[config.mk]
export PLATFORM = asap7
export DESIGN_NAME = toe_cam_way_alloc
export DESIGN_NICKNAME = d
export VERILOG_FILES = /design/src/rtl/toe_cam_pkg.sv /design/src/rtl/toe_cam_occ_table.sv /design/src/rtl/toe_cam_way_alloc.sv
export SDC_FILE = /design/constraint.sdc
export NUM_CORES = 1
export LEC_CHECK = 0
export ABC_AREA = 1
export BUFFER_PORTS_ARGS = -buffer_cell BUFx2_ASAP7_75t_R
export CAP_MARGIN = 20
export CELL_PAD_IN_SITES_DETAIL_PLACEMENT = 0
export CELL_PAD_IN_SITES_GLOBAL_PLACEMENT = 1
export CORE_ASPECT_RATIO = 1.4
export CORE_MARGIN = 2
export CORE_UTILIZATION = 40
export CORNER = BC
export DETAILED_ROUTE_END_ITERATION = 8
export PLACE_DENSITY = 0.79
export REMOVE_ABC_BUFFERS = 1
export SETUP_SLACK_MARGIN = 5.0
export SLEW_MARGIN = 20
export SYNTH_ARGS = -nofsm -noshare
export SYNTH_HDL_FRONTEND = slang
export SYNTH_HIERARCHICAL = 1
export SYNTH_MINIMUM_KEEP_SIZE = 0
export SYNTH_SLANG_ARGS = --single-unit
[constraint.sdc]
# times in ps, capacitances in fF
create_clock -name Clk -period 359 [get_ports Clk]
set_input_delay 53.85 -clock Clk [delete_from_list [all_inputs] [get_ports Clk]]
set_output_delay 53.85 -clock Clk [all_outputs]
set_load 0.5 [all_outputs]
[src/rtl/toe_cam_pkg.sv]
// Shared definitions for the TOE CAM way allocator.
//   NUM_WAYS  : ways per hashed bucket
//   WAY_W     : width of a way index
//   OP_*      : request opcodes
//   alloc_state_e : allocator FSM encoding
package toe_cam_pkg;

   localparam int NUM_WAYS = 3;
   localparam int WAY_W    = 2;

   localparam logic OP_INSERT = 1'b0;
   localparam logic OP_DELETE = 1'b1;

   typedef enum logic [1:0] {
      ST_INIT = 2'd0,
      ST_IDLE = 2'd1,
      ST_RESP = 2'd2
   } alloc_state_e;

endpackage

[src/rtl/toe_cam_occ_table.sv]
// Per-bucket occupancy table: 2^B entries x NUM_WAYS bits.
// One synchronous write port, one asynchronous read port. No reset; the
// allocator clears every entry with its INIT sweep.
//   clk_i      : clock
//   wr_en_i    : write enable
//   wr_addr_i  : bucket written
//   wr_data_i  : new occupancy bits
//   rd_addr_i  : bucket read
//   rd_data_o  : occupancy bits of rd_addr_i (combinational)
module toe_cam_occ_table
   import toe_cam_pkg::*;
#(
   parameter int B = 6
) (
   input  logic                clk_i,
   input  logic                wr_en_i,
   input  logic [B-1:0]        wr_addr_i,
   input  logic [NUM_WAYS-1:0] wr_data_i,
   input  logic [B-1:0]        rd_addr_i,
   output logic [NUM_WAYS-1:0] rd_data_o
);

   logic [NUM_WAYS-1:0] mem_q [2**B];

   always_ff @(posedge clk_i) begin
      if (wr_en_i) begin
         mem_q[wr_addr_i] <= wr_data_i;
      end
   end

   assign rd_data_o = mem_q[rd_addr_i];

endmodule

[src/rtl/toe_cam_way_alloc.sv]
// Way allocator for a hashed 3-way CAM bucket.
// Inserts take the lowest free way, or a random victim when the bucket is
// full; deletes release a way. One request in flight; response one cycle
// after accept, held until Rsp_Ready.
//   Clk, Rst              : clock, synchronous active-high reset
//   Rnd_Mod               : registered random way 0..2 (3 folds to 0)
//   Req_Valid/Req_Ready   : request handshake
//   Req_Op                : OP_INSERT / OP_DELETE
//   Req_Bucket, Req_Way   : bucket index, way to free (delete only)
//   Rsp_Valid/Rsp_Ready   : response handshake
//   Rsp_Way, Rsp_Evict    : chosen/freed way, insert overwrote a live way
//   Rsp_Err               : delete of a free way or of way 3
//   Init_Done             : occupancy table has been cleared
//
// state | meaning
// INIT  | sweep clears one bucket per cycle, requests blocked
// IDLE  | ready; decide and update table in the accept cycle
// RESP  | response valid, waiting for Rsp_Ready
module toe_cam_way_alloc
   import toe_cam_pkg::*;
#(
   parameter int B = 6,
   parameter int W = 2
) (
   input  logic         Clk,
   input  logic         Rst,
   input  logic [W-1:0] Rnd_Mod,
   input  logic         Req_Valid,
   output logic         Req_Ready,
   input  logic         Req_Op,
   input  logic [B-1:0] Req_Bucket,
   input  logic [W-1:0] Req_Way,
   output logic         Rsp_Valid,
   input  logic         Rsp_Ready,
   output logic [W-1:0] Rsp_Way,
   output logic         Rsp_Evict,
   output logic         Rsp_Err,
   output logic         Init_Done
);

   alloc_state_e        state_q, state_d;
   logic [B-1:0]        cnt_q, cnt_d;
   logic                init_done_q, init_done_d;
   logic                rsp_valid_q, rsp_valid_d;
   logic [W-1:0]        rsp_way_q, rsp_way_d;
   logic                rsp_evict_q, rsp_evict_d;
   logic                rsp_err_q, rsp_err_d;

   logic                wr_en;
   logic [B-1:0]        wr_addr;
   logic [NUM_WAYS-1:0] wr_data;
   logic [NUM_WAYS-1:0] occ;

   logic [W-1:0]        free_way;
   logic [NUM_WAYS-1:0] free_mask;
   logic [NUM_WAYS-1:0] del_mask;
   logic [W-1:0]        rnd_way;
   logic                occ_full;
   logic                del_hit;

   toe_cam_occ_table #(.B(B)) u_occ_table (
      .clk_i     (Clk),
      .wr_en_i   (wr_en),
      .wr_addr_i (wr_addr),
      .wr_data_i (wr_data),
      .rd_addr_i (Req_Bucket),
      .rd_data_o (occ)
   );

   // First-free priority encoder, lowest index wins.
   always_comb begin
      free_way  = W'(2);
      free_mask = 3'b100;
      if (!occ[0]) begin
         free_way  = W'(0);
         free_mask = 3'b001;
      end else if (!occ[1]) begin
         free_way  = W'(1);
         free_mask = 3'b010;
      end
   end

   // Way 3 selects nothing, so a delete of way 3 can never hit.
   always_comb begin
      case (Req_Way)
         W'(0):   del_mask = 3'b001;
         W'(1):   del_mask = 3'b010;
         W'(2):   del_mask = 3'b100;
         default: del_mask = 3'b000;
      endcase
   end

   assign occ_full = &occ;
   assign del_hit  = |(occ & del_mask);
   assign rnd_way  = (Rnd_Mod == W'(3)) ? W'(0) : Rnd_Mod;

   always_comb begin
      state_d     = state_q;
      cnt_d       = cnt_q;
      init_done_d = init_done_q;
      rsp_valid_d = rsp_valid_q;
      rsp_way_d   = rsp_way_q;
      rsp_evict_d = rsp_evict_q;
      rsp_err_d   = rsp_err_q;
      wr_en       = 1'b0;
      wr_addr     = Req_Bucket;
      wr_data     = occ;
      Req_Ready   = 1'b0;

      case (state_q)
         ST_INIT: begin
            wr_en   = 1'b1;
            wr_addr = cnt_q;
            wr_data = '0;
            cnt_d   = cnt_q + B'(1);
            if (cnt_q == '1) begin
               state_d     = ST_IDLE;
               init_done_d = 1'b1;
            end
         end
         ST_IDLE: begin
            Req_Ready = 1'b1;
            if (Req_Valid) begin
               state_d     = ST_RESP;
               rsp_valid_d = 1'b1;
               rsp_evict_d = 1'b0;
               rsp_err_d   = 1'b0;
               if (Req_Op == OP_INSERT) begin
                  if (occ_full) begin
                     rsp_way_d   = rnd_way;
                     rsp_evict_d = 1'b1;
                  end else begin
                     rsp_way_d = free_way;
                     wr_en     = 1'b1;
                     wr_data   = occ | free_mask;
                  end
               end else begin
                  rsp_way_d = Req_Way;
                  if (del_hit) begin
                     wr_en   = 1'b1;
                     wr_data = occ & ~del_mask;
                  end else begin
                     rsp_err_d = 1'b1;
                  end
               end
            end
         end
         ST_RESP: begin
            if (Rsp_Ready) begin
               rsp_valid_d = 1'b0;
               state_d     = ST_IDLE;
            end
         end
         default: begin
            state_d = ST_INIT;
            cnt_d   = '0;
         end
      endcase
   end

   always_ff @(posedge Clk) begin
      if (Rst) begin
         state_q     <= ST_INIT;
         cnt_q       <= '0;
         init_done_q <= 1'b0;
         rsp_valid_q <= 1'b0;
         rsp_way_q   <= '0;
         rsp_evict_q <= 1'b0;
         rsp_err_q   <= 1'b0;
      end else begin
         state_q     <= state_d;
         cnt_q       <= cnt_d;
         init_done_q <= init_done_d;
         rsp_valid_q <= rsp_valid_d;
         rsp_way_q   <= rsp_way_d;
         rsp_evict_q <= rsp_evict_d;
         rsp_err_q   <= rsp_err_d;
      end
   end

   assign Rsp_Valid = rsp_valid_q;
   assign Rsp_Way   = rsp_way_q;
   assign Rsp_Evict = rsp_evict_q;
   assign Rsp_Err   = rsp_err_q;
   assign Init_Done = init_done_q;

endmodule
==> results.tsv, run 1 <==
metric	value	unit
GRT Overall Usage	0.07043	
power share of the sequential group	0.502	
setup bufs post-CTS	0	
WP data arrival	389	ps
most frequent cells in the layout	234 x NAND2x1, 206 x DFFHQNx1, 199 x NOR2x1	
PortBufs	21	
area grow syn2layout	8.893	%
Post-DRT Antenna Nets	0	
Setup Skew	9.150	ps
max-slew violations	0	
die width	21.04	um
# hold bufs at CTS	0	
clock share of power	0.340	
Final period util	0.9420	
Critical Path Fanout Max	13	
CTS Buffer Depth	3	
Fin. Hold Viols	0	
unrepaired setup endpoints after global routing	no	
DP Wirelength	2.501	mm
# diodes	0	
DIE AREA	586.1	um^2
synthesized instance count	1267	
Root Buffer	BUFx8	
Critical Path RT	410	ps
Crit. End Element	register	
first-pass GRT wire length	5.280	mm
Crit Path Category	input port to register	
vias per inst	7.074	
share of cells above drive strength 1	0.2433	
Worst-path clk slew	14	ps
RePlAce Congestion	0.5836	
Final min period	338.2	ps
H-tree Lvls	1	
Chip Height	27.86	um
CP Launch Type	input port	
CTS Sinks	206	
DRC viols	0	
num ports	22	
commonest non-fill, non-tap cell in the layout	NAND2x1	
Core Area	398.3	um^2
wirelength, routed	3.437	mm
Layout Nets	1346	
Worst-Skew Late Latency	65	ps
MaxCap Viol Count	0	
total design power	1.969	mW
fillers	1987	
Pwr Density	11120	nW/um^2
sequential area share after synthesis	0.3693	
register bit total from synthesis	206	
Rel. slew slack	0.7327	
Slew @ Worst Pin	85.55	ps
Syn Area/Cell	0.1284	um^2
# setup viols final	0	
post-cts resize count	0	
vias after detailed routing	10681	
Setup TNS	0	ps
highest clock rate	2957	MHz
cell area after synthesis	162.6	um^2
synth unique cells	29	
CTS tree	done	
area of the multi-input gates	89.94	um^2
Net Sw Power	0.5121	mW
IR drop worst, VDD	0.003942	V
leak pwr	115.7	nW
CTS Buf Count	12	
total grt overflow	0	
TritonRoute pass-1 iters	4	
vias in the first global route	9891	
Initial Util	0.4083	
Comb pwr share	0.158	
largest net degree at the start of global routing	39	
P_int	1.457	mW
row count	87	
Ys Warns	33	
non-filler cells, final	1510	
sw frac	0.2600	
status	finished, final reports clean	
number of placed cells counting well taps	1491	
register area	60.07	um^2
Avg WL per Cell	2.276	um
Hold Path Class	input port to register	
initial drt markers	97	
==> kinds of logic (layout without fill, tap and decap cells) <==
logic type / after synthesis / after routing / synth area share
AOI/OAI and AO/OA: 425 / 425 / 0.2962
DFF: 206 / 206 / 0.3693
buffers and inverters: 165 / 234 / 0.07763
and+or+nand+nor: 471 / 471 / 0.2568
==> worst max-delay path, cell delays in order <==
cell and delay (ps):
BUFx4 18, BUFx6f 17, BUFx6f 25, NOR2x1 11, AOI211x1 10, NOR2x1 16
OAI21x1 9, AOI21x1 12, OAI21x1 11, NAND2x1 18, INVx1 13, OAI22x1 14
NOR2x1 13, OAI21x1 12, INVx1 8, NOR2x1 13, AND3x1 22, BUFx6f 17
NAND2x1 22, NAND2x1 13, OA21x2 17
==> flip-flops by register name, indices dropped and copies added (netlist names) <==
register and count:
Rsp_Evict 1, state_q 2, Rsp_Valid 1, Init_Done 1
cnt_q 6, Rsp_Err 1, Rsp_Way 2, u_occ_table/mem_q 192
==> cell type report <==
type | count | area share
repair buffers | 129 | 0.07541
well taps | 174 | 0.02865
inverters | 86 | 0.02215
multi-input cells | 896 | 0.5079
clock buffers | 19 | 0.02676
flip-flops and latches | 206 | 0.3392
==> path summary, 6_finish.rpt <==
path                                             end  slack, ps  cells past startpoint                               start
setup / recovery  u_occ_table/mem_q[40][1]$_DFFE_PP_         21                     21                       Req_Bucket[0]
hold / removal                Rsp_Valid$_SDFFE_PP0P_          8                      2                                 Rst
setup reg to reg  u_occ_table/mem_q[22][1]$_DFFE_PP_         40                     17  u_occ_table/mem_q[60][0]$_DFFE_PP_
hold reg to reg               Init_Done$_SDFFE_PP0P_         37                      1              Init_Done$_SDFFE_PP0P_
==> stage by stage <==
step           worst slack [ps]  hold slack (ps)    util  instance area (um^2)
6_report                  20.83            7.563  0.4447                 177.1
5_1_grt                   10.42            5.960  0.4447                 177.1
4_1_cts                   30.66            5.144  0.4447                 177.1
3_5_place_dp             -36.05            38.02  0.4328                 172.4
3_3_place_gp             -34.57            36.35  0.4328                 172.4
2_1_floorplan            -107.9            34.96       -                 153.9
==> layer usage <==
metal | GRT usage | routed length [um] | up-vias
M7 | 0 | 0 | -
M1 | - | - | 4271
M3 | 0.1628 | 1858 | 380
M2 | 0.1521 | 1328 | 5990
M6 | 0 | 0 | 0
M5 | 0.01224 | 72 | 0
M4 | 0.008783 | 178 | 40
==> power by group through the flow <==
stage	Clock, mW	Sequential, mW	Combinational, mW
global placement	0	1.02	0.310
detailed placement	0	1.02	0.312
finish	0.669	0.988	0.312
CTS	0.674	0.990	0.313
global route	0.697	0.990	0.325
floorplan	0	1.01	0.220
==> synthesized netlist by cell type <==
cell,count,area share
OR4x1,1,0.00063
AND4x1,2,0.0013
OAI21x1,134,0.096
NAND2x2,2,0.0018
BUFx6f,16,0.014
AND3x2,1,0.00063
AND2x4,2,0.0018
NOR3x1,2,0.0020
AO21x2,1,0.00063
NOR2x2,1,0.00090
BUFx3,15,0.0081
DFFHQNx1,206,0.37
INVx2,4,0.0014
OAI22x1,3,0.0027
OR2x2,1,0.00054
INVx1,81,0.022
BUFx4f,1,0.00072
AO21x1,58,0.031
NAND3x1,1,0.00099
BUFx12f,8,0.013
AOI211x1,44,0.047
AND2x2,3,0.0016
AOI21x1,24,0.017
OA21x2,161,0.10
AND3x1,22,0.012
NAND2x1,234,0.13
NOR2x1,199,0.11
BUFx2,39,0.017
INVx8,1,0.00090
Note: power is estimated with default switching activity, not from simulation.
==> run 2: changes to the inputs <==
--- a/config.mk
+++ b/config.mk
@@ -15,12 +15,10 @@
 export CORE_UTILIZATION = 40
 export CORNER = BC
 export DETAILED_ROUTE_END_ITERATION = 8
-export PLACE_DENSITY = 0.79
+export PLACE_DENSITY = 0.8
 export REMOVE_ABC_BUFFERS = 1
 export SETUP_SLACK_MARGIN = 5.0
 export SLEW_MARGIN = 20
 export SYNTH_ARGS = -nofsm -noshare
 export SYNTH_HDL_FRONTEND = slang
-export SYNTH_HIERARCHICAL = 1
-export SYNTH_MINIMUM_KEEP_SIZE = 0
 export SYNTH_SLANG_ARGS = --single-unit
==> constraint.sdc (replaced) <==
# times in ps, capacitances in fF
create_clock -name Clk -period 359 [get_ports Clk]
set_input_delay 53.85 -clock Clk [delete_from_list [all_inputs] [get_ports Clk]]
set_output_delay 53.85 -clock Clk [all_outputs]
set_load 5 [all_outputs]
==> run 2 against run 1 <==
Effect of this change:
- total power increased by 8.1%
- worst hold slack improved by 5.0 ps
- global-route usage increased by 1.0 points
- first-iteration DRC count increased by 110%
- area after synthesis increased by 44%
- worst setup slack improved by 33 ps
- synthesized cell count increased by 59%
- largest power group unchanged
- clock skew decreased by 2.1 ps
- fmax increased by 11%
- die area increased by 36%
==> results.tsv, run 2 <==
metric	value	unit	change
setup bufs post-CTS	0		unchanged
top_reg_cell synth	DFFHQNx1		
Initial Util	0.4062		-0.002100
Slew @ Worst Pin	95.26	ps	+9.713 ps
Syn Area/Cell	0.1162	um^2	-9.4%
CTS Buf Count	13		+1
cell area after synthesis	234.5	um^2	+44%
Hold Path Class	input port to register		
unrepaired setup endpoints after global routing	no		
Crit Path Category	input port to register		
largest net degree at the start of global routing	33		-15%
DIE AREA	798.5	um^2	+36%
Setup Skew	7.010	ps	-2.140 ps
die width	24.46	um	+16%
synthesized instance count	2017		+59%
synth top area cells	DFFHQNx1 26%, OAI21x1 16%, NAND3x1 14%		
number of placed cells counting well taps	2246		+51%
area grow syn2layout	6.604	%	
synth unique cells	26		-10%
vias per inst	7.067		about the same
post-cts resize count	0		unchanged
leak pwr	154.0	nW	+33%
non-filler cells, final	2267		+50%
post-synth top area share	0.2562		-0.1131
worst r2r src	state_q[1]$_SDFFE_PP0P_		
status	finished, final reports clean		
MaxCap Viol Count	0		unchanged
register area	60.07	um^2	unchanged
registers with the most flip-flops	u_occ_table.mem_q: 192 flops, cnt_q: 6 flops		
final setup margin	53.61	ps	+32.79 ps
share of cells above drive strength 1	0.1298		-0.1135
Rel. slew slack	0.7023		-0.03035
# setup viols final	0		unchanged
CTS Buffer Depth	3		unchanged
H-tree Lvls	1		unchanged
RePlAce Congestion	0.5943		+1.8%
initial drt markers	204		+110%
TritonRoute pass-1 iters	4		unchanged
WP data arrival	357	ps	-32 ps
Worst Reg-to-Reg Cells	9		-8
M4 Wirelength	339	um	+90%
worst slack at placement	-2.522	ps	+33.53 ps
Layout Nets	2066		+53%
register bit total from synthesis	206		unchanged
Biggest register	u_occ_table.mem_q		
vias in the first global route	15288		+55%
Critical Path RT	410	ps	about the same
PortBufs	21		unchanged
highest clock rate	3275	MHz	+11%
Avg WL per Cell	2.365	um	+3.9%
Synth top cells by count	382 x INVx1, 326 x OAI21x1, 313 x NAND2x1		
M3 wire len	2.976	mm	+60%
GRT Overall Usage	0.08057		+0.01014
CTS tree	done		
leading area contributor after synthesis	DFFHQNx1		
CTS Sinks	206		unchanged
Final min period	305.4	ps	-32.79 ps
Worst-path clk slew	14	ps	about the same
Post-DRT Antenna Nets	0		unchanged
Crit. End Element	register		
M2 WL	1.898	mm	+43%
num ports	22		unchanged
Hold Path Depth	2		unchanged
Chip Height	32.65	um	+17%
ys async rst share	0		unchanged
sequential area share after synthesis	0.2562		-0.1131
max-slew violations	0		unchanged
Critical Path Fanout Max	20		+7
total grt overflow	0		unchanged
Final period util	0.8507		-0.09132
Fin. Hold Viols	0		unchanged
Worst-Skew Late Latency	63	ps	about the same
Pwr Density	8521	nW/um^2	-23%
DRC viols	0		unchanged
area of the multi-input gates	145.0	um^2	+61%
most frequent cells in the layout	382 x INVx1, 326 x OAI21x1, 313 x NAND2x1		
Reg-to-Reg End	u_occ_table.mem_q[25][2]$_DFFE_PP_		
Critical Path Source	Req_Bucket[0]		
Root Buffer	BUFx8		
Core Area	577.1	um^2	+45%
# hold bufs at CTS	0		unchanged
commonest non-fill, non-tap cell in the layout	INVx1		
IR drop worst, VDD	0.004448	V	+13%
CP Launch Type	input port		
vias after detailed routing	16020		+50%
Largest register FFs	192		unchanged
Ys Warns	1		-97%
DP Wirelength	4.086	mm	+63%
CP endpoint	u_occ_table.mem_q[28][1]$_DFFE_PP_		
# diodes	0		unchanged
r2r setup slk	57	ps	+17 ps
row count	105		+21%
top-count cell post-synth	INVx1		
fillers	2818		+42%
wirelength, routed	5.362	mm	+56%
first-pass GRT wire length	8.233	mm	+56%
-- run 2: changes by cell type after synthesis, sizes merged, moves of 24 or more --
cell	change
AND2	+64
AO21	-32
AOI21	+122
AOI211	-24
BUF	+48
INV	+299
NAND2	+77
NAND3	+201
NOR2	-66
OA21	-137
OAI21	+192
-- run 2: area by class of cell --
cell class,instances,share of cell area
Multi-Input combinational cell,1299,0.5802
Sequential cell,206,0.2403
Inverter,385,0.06761
Tap cell,210,0.02450
Timing Repair Buffer,146,0.06592
Clock buffer,18,0.02030
Clock inverter,3,0.001167
-- run 2: metal layers --
metal	GRT usage	part of all wire	up-vias
M6	0	0	0
M2	0.1711	0.35	8911
M1	-	-	6426
M4	0.007788	0.063	59
M5	0.01719	0.027	0
M3	0.1878	0.56	624
M7	0	0	-
-- run 2: worst min path at each step --
stage	start	to
global route	Rst	Rsp_Valid$_SDFFE_PP0P_
global placement	cnt_q[3]$_SDFFE_PP0N_	cnt_q[3]$_SDFFE_PP0N_
CTS	Rst	Rsp_Valid$_SDFFE_PP0P_
detailed placement	cnt_q[3]$_SDFFE_PP0N_	cnt_q[3]$_SDFFE_PP0N_
finish	Rst	Rsp_Valid$_SDFFE_PP0P_
floorplan	cnt_q[3]$_SDFFE_PP0N_	cnt_q[3]$_SDFFE_PP0N_
-- run 2: cells by family after synthesis --
| group | after synthesis | share of synthesized area |
|---|---|---|
| AND/OR/NAND/NOR | 749 | 0.3436 |
| AO/OA/AOI/OAI | 550 | 0.2749 |
| buffers and inverters | 512 | 0.1254 |
| flip-flops | 206 | 0.2562 |
-- run 2: stage by stage --
step	setup TNS [ps]	utilization	hold WS, ps	cell area, um^2	power [mW]
finish	0	0.4331	12.56	249.9	2.130
global route	0	0.4331	9.971	249.9	2.175
CTS	0	0.4331	9.523	249.9	2.136
detailed placement	-43.11	0.4238	42.67	244.6	1.417
global placement	-23.16	0.4238	42.31	244.6	1.415
floorplan	-126287	-	40.30	222.0	1.256
-- run 2: worst max-delay path, cell delays in order --
cell	delay [ps]
BUFx4	20
BUFx6f	18
BUFx6f	21
NOR2x1	17
INVx1	9
NAND2x1	12
NAND2x1	9
AOI21x1	11
OAI21x1	10
AOI21x1	16
NOR2x1	24
NOR2x1	13
AOI21x1	10
AOI21x1	16
BUFx6f	23
BUFx3	27
OAI21x1	10
NAND2x1	11
-- run 2: report_power, final --
| part | switching, mW | internal, mW | total [mW] |
|---|---|---|---|
| logic | 0.331 | 0.145 | 0.476 |
| clock network | 0.339 | 0.404 | 0.743 |
| registers | 0.0121 | 0.898 | 0.911 |
==> run 3: changes to the inputs <==
--- a/config.mk
+++ b/config.mk
@@ -15,7 +15,7 @@
 export CORE_UTILIZATION = 40
 export CORNER = BC
 export DETAILED_ROUTE_END_ITERATION = 8
-export PLACE_DENSITY = 0.8
+export PLACE_DENSITY = 0.69
 export REMOVE_ABC_BUFFERS = 1
 export SETUP_SLACK_MARGIN = 5.0
 export SLEW_MARGIN = 20
==> run 3 against run 2 <==
Effect of this change:
- flip-flop and latch count is the same
- combinational power is 1% higher
- fmax decreased by 1.9%
- global-route usage is 0.17 points higher
- routed wire length up 2.1%
- non-clock buffer count increased by 9
- sequential power about the same
- worst hold slack got worse by 2.9 ps
- total power increased by 0.23%
- worst setup slack got worse by 6.1 ps
- register-to-register slack got worse by 2 ps
- die area is the same
==> results.tsv, run 3 (synthesized netlist as in run 2, its figures left out) <==
metric	value	unit	change
unrepaired setup endpoints after global routing	no		
DIE AREA	798.5	um^2	unchanged
row count	105		unchanged
initial drt markers	205		+0.49%
H-tree Lvls	1		unchanged
PortBufs	21		unchanged
wirelength, routed	5.477	mm	+2.1%
vias in the first global route	15248		-0.26%
CP Launch Type	input port		
num ports	22		unchanged
setup bufs post-CTS	0		unchanged
DP Wirelength	4.127	mm	+1.0%
most frequent cells in the layout	382 x INVx1, 326 x OAI21x1, 313 x NAND2x1		
Largest stage delay, worst path	26	ps	about the same
Setup Skew	8.334	ps	+1.324 ps
Crit Path Category	input port to register		
commonest non-fill, non-tap cell in the layout	INVx1		
DRC viols	0		unchanged
slowest CP cell	BUFx24		
CTS Buf Count	14		+1
Final Cell Area	251.0	um^2	+0.44%
Critical Path Fanout Max	30		+50%
Crit. End Element	register		
non-filler cells, final	2277		+0.44%
die width	24.46	um	unchanged
Slew @ Worst Pin	97.29	ps	+2.024 ps
registers with the most flip-flops	u_occ_table.mem_q: 192 flops, cnt_q: 6 flops		
# diodes	0		unchanged
Hold Path Class	input port to register		
area grow syn2layout	7.070	%	
first-pass GRT wire length	8.371	mm	+1.7%
Fin. Hold Viols	0		unchanged
Root Buffer	BUFx8		
Largest register FFs	192		unchanged
Final period util	0.8676		+0.01689
WP data arrival	365	ps	+8 ps
critical-path cell list	BUFx4 -> BUFx6f -> BUFx6f -> NOR2x1 -> NOR3x1 -> NOR2x1 -> INVx1 -> AOI21x1 -> OAI21x1 -> AOI21x1 -> NOR2x1 -> NOR2x1 -> AOI21x1 -> AOI21x1 -> BUFx6f -> BUFx24 -> OAI21x1 -> NAND2x1		
IR drop worst, VDD	0.004010	V	-9.8%
Worst-path clk slew	17	ps	+4 ps
Core Area	577.1	um^2	unchanged
Pwr Density	8503	nW/um^2	-0.21%
Critical Path RT	412	ps	+2 ps
Biggest register	u_occ_table.mem_q		
TritonRoute pass-1 iters	4		unchanged
Chip Height	32.65	um	unchanged
Initial Util	0.4062		unchanged
status	finished, final reports clean		
GRT Overall Usage	0.08225		+0.001682
vias after detailed routing	15966		-0.34%
Setup TNS	0	ps	unchanged
largest net degree at the start of global routing	44		+33%
max-slew violations	0		unchanged
total design power	2.135	mW	+0.23%
CTS Sinks	206		unchanged
Final min period	311.5	ps	+6.065 ps
dpl cell area	245.5	um^2	+0.36%
Post-DRT Antenna Nets	0		unchanged
MaxCap Viol Count	0		unchanged
Rel. slew slack	0.6960		-0.006326
CTS Buffer Depth	3		unchanged
share of cells above drive strength 1	0.1340		+0.004210
Final Util	0.4350		+0.001895
Worst-Skew Late Latency	66	ps	+3 ps
Layout Nets	2076		+0.48%
CTS tree	done		
total grt overflow	0		unchanged
RePlAce Congestion	0.5716		-3.8%
highest clock rate	3211	MHz	-1.9%
leak pwr	155.3	nW	+0.84%
# setup viols final	0		unchanged
number of placed cells counting well taps	2254		+0.36%
Avg WL per Cell	2.405	um	+1.7%
vias per inst	7.012		-0.77%
## run 3: changes by cell type in the layout (fill, tap and decap cells not counted), moves of 2 or more
cell	before	now
BUFx3	68	73
BUFx6f	56	59
BUFx2	19	24
BUFx16f	10	12
BUFx4f	2	0
BUFx24	4	2
## run 3: area by class of cell
class | count | area [um^2]
clock buffer | 21 | 5.132
clock inverter | 1 | 0.3791
fill | 3014 | 326.1
inverter | 385 | 16.90
multi-input combinational | 1299 | 145.0
sequential | 206 | 60.07
tap | 210 | 6.124
timing repair buffer | 155 | 17.42
## run 3: layer usage
layer | GRT usage | vias up | routed length [um]
M7 | 0 | - | 0
M6 | 0 | 0 | 0
M5 | 0.01136 | 0 | 80
M4 | 0.007837 | 61 | 233
M3 | 0.1981 | 472 | 3159
M2 | 0.1726 | 8987 | 2004
M1 | - | 6446 | -
## run 3: where the power goes
part | switching [mW] | leakage [nW] | internal, mW
clock network | 0.342 | 5.20 | 0.399
registers | 0.0126 | 34.0 | 0.900
logic | 0.331 | 116 | 0.150
## run 3: worst max-delay path, delay by kind of cell
family / cells / cell delay [ps]
and+or+nand+nor: 6 / 87
AOI/OAI and AO/OA: 6 / 77
buffers and inverters: 6 / 115
## run 3: per-stage QoR
step                      worst slack (ps)  hold slack [ps]
after CTS                            58.73            7.190
after floorplan                     -657.7            40.30
final                                47.55            9.616
after detailed placement            -10.48            42.52
after global routing                 37.47            6.632
after global placement              -12.35            41.98
## run 3: final timing paths
| check | start | to | slack (ps) | depth (start not counted) |
|---|---|---|---|---|
| hold reg to reg | cnt_q[3]$_SDFFE_PP0N_ | cnt_q[3]$_SDFFE_PP0N_ | 43 | 1 |
| hold / removal | Rnd_Mod[1] | Rsp_Way[0]$_SDFFE_PP0P_ | 10 | 3 |
| setup / recovery | Req_Bucket[0] | u_occ_table.mem_q[3][0]$_DFFE_PP_ | 48 | 18 |
| setup reg to reg | state_q[1]$_SDFFE_PP0P_ | u_occ_table.mem_q[25][2]$_DFFE_PP_ | 55 | 9 |
## run 3: timing repair
item / in CTS / in global routing
endpoints found under the hold margin: 1 / 0
resized for setup: 0 / 0
hold buffers: 1 / 0
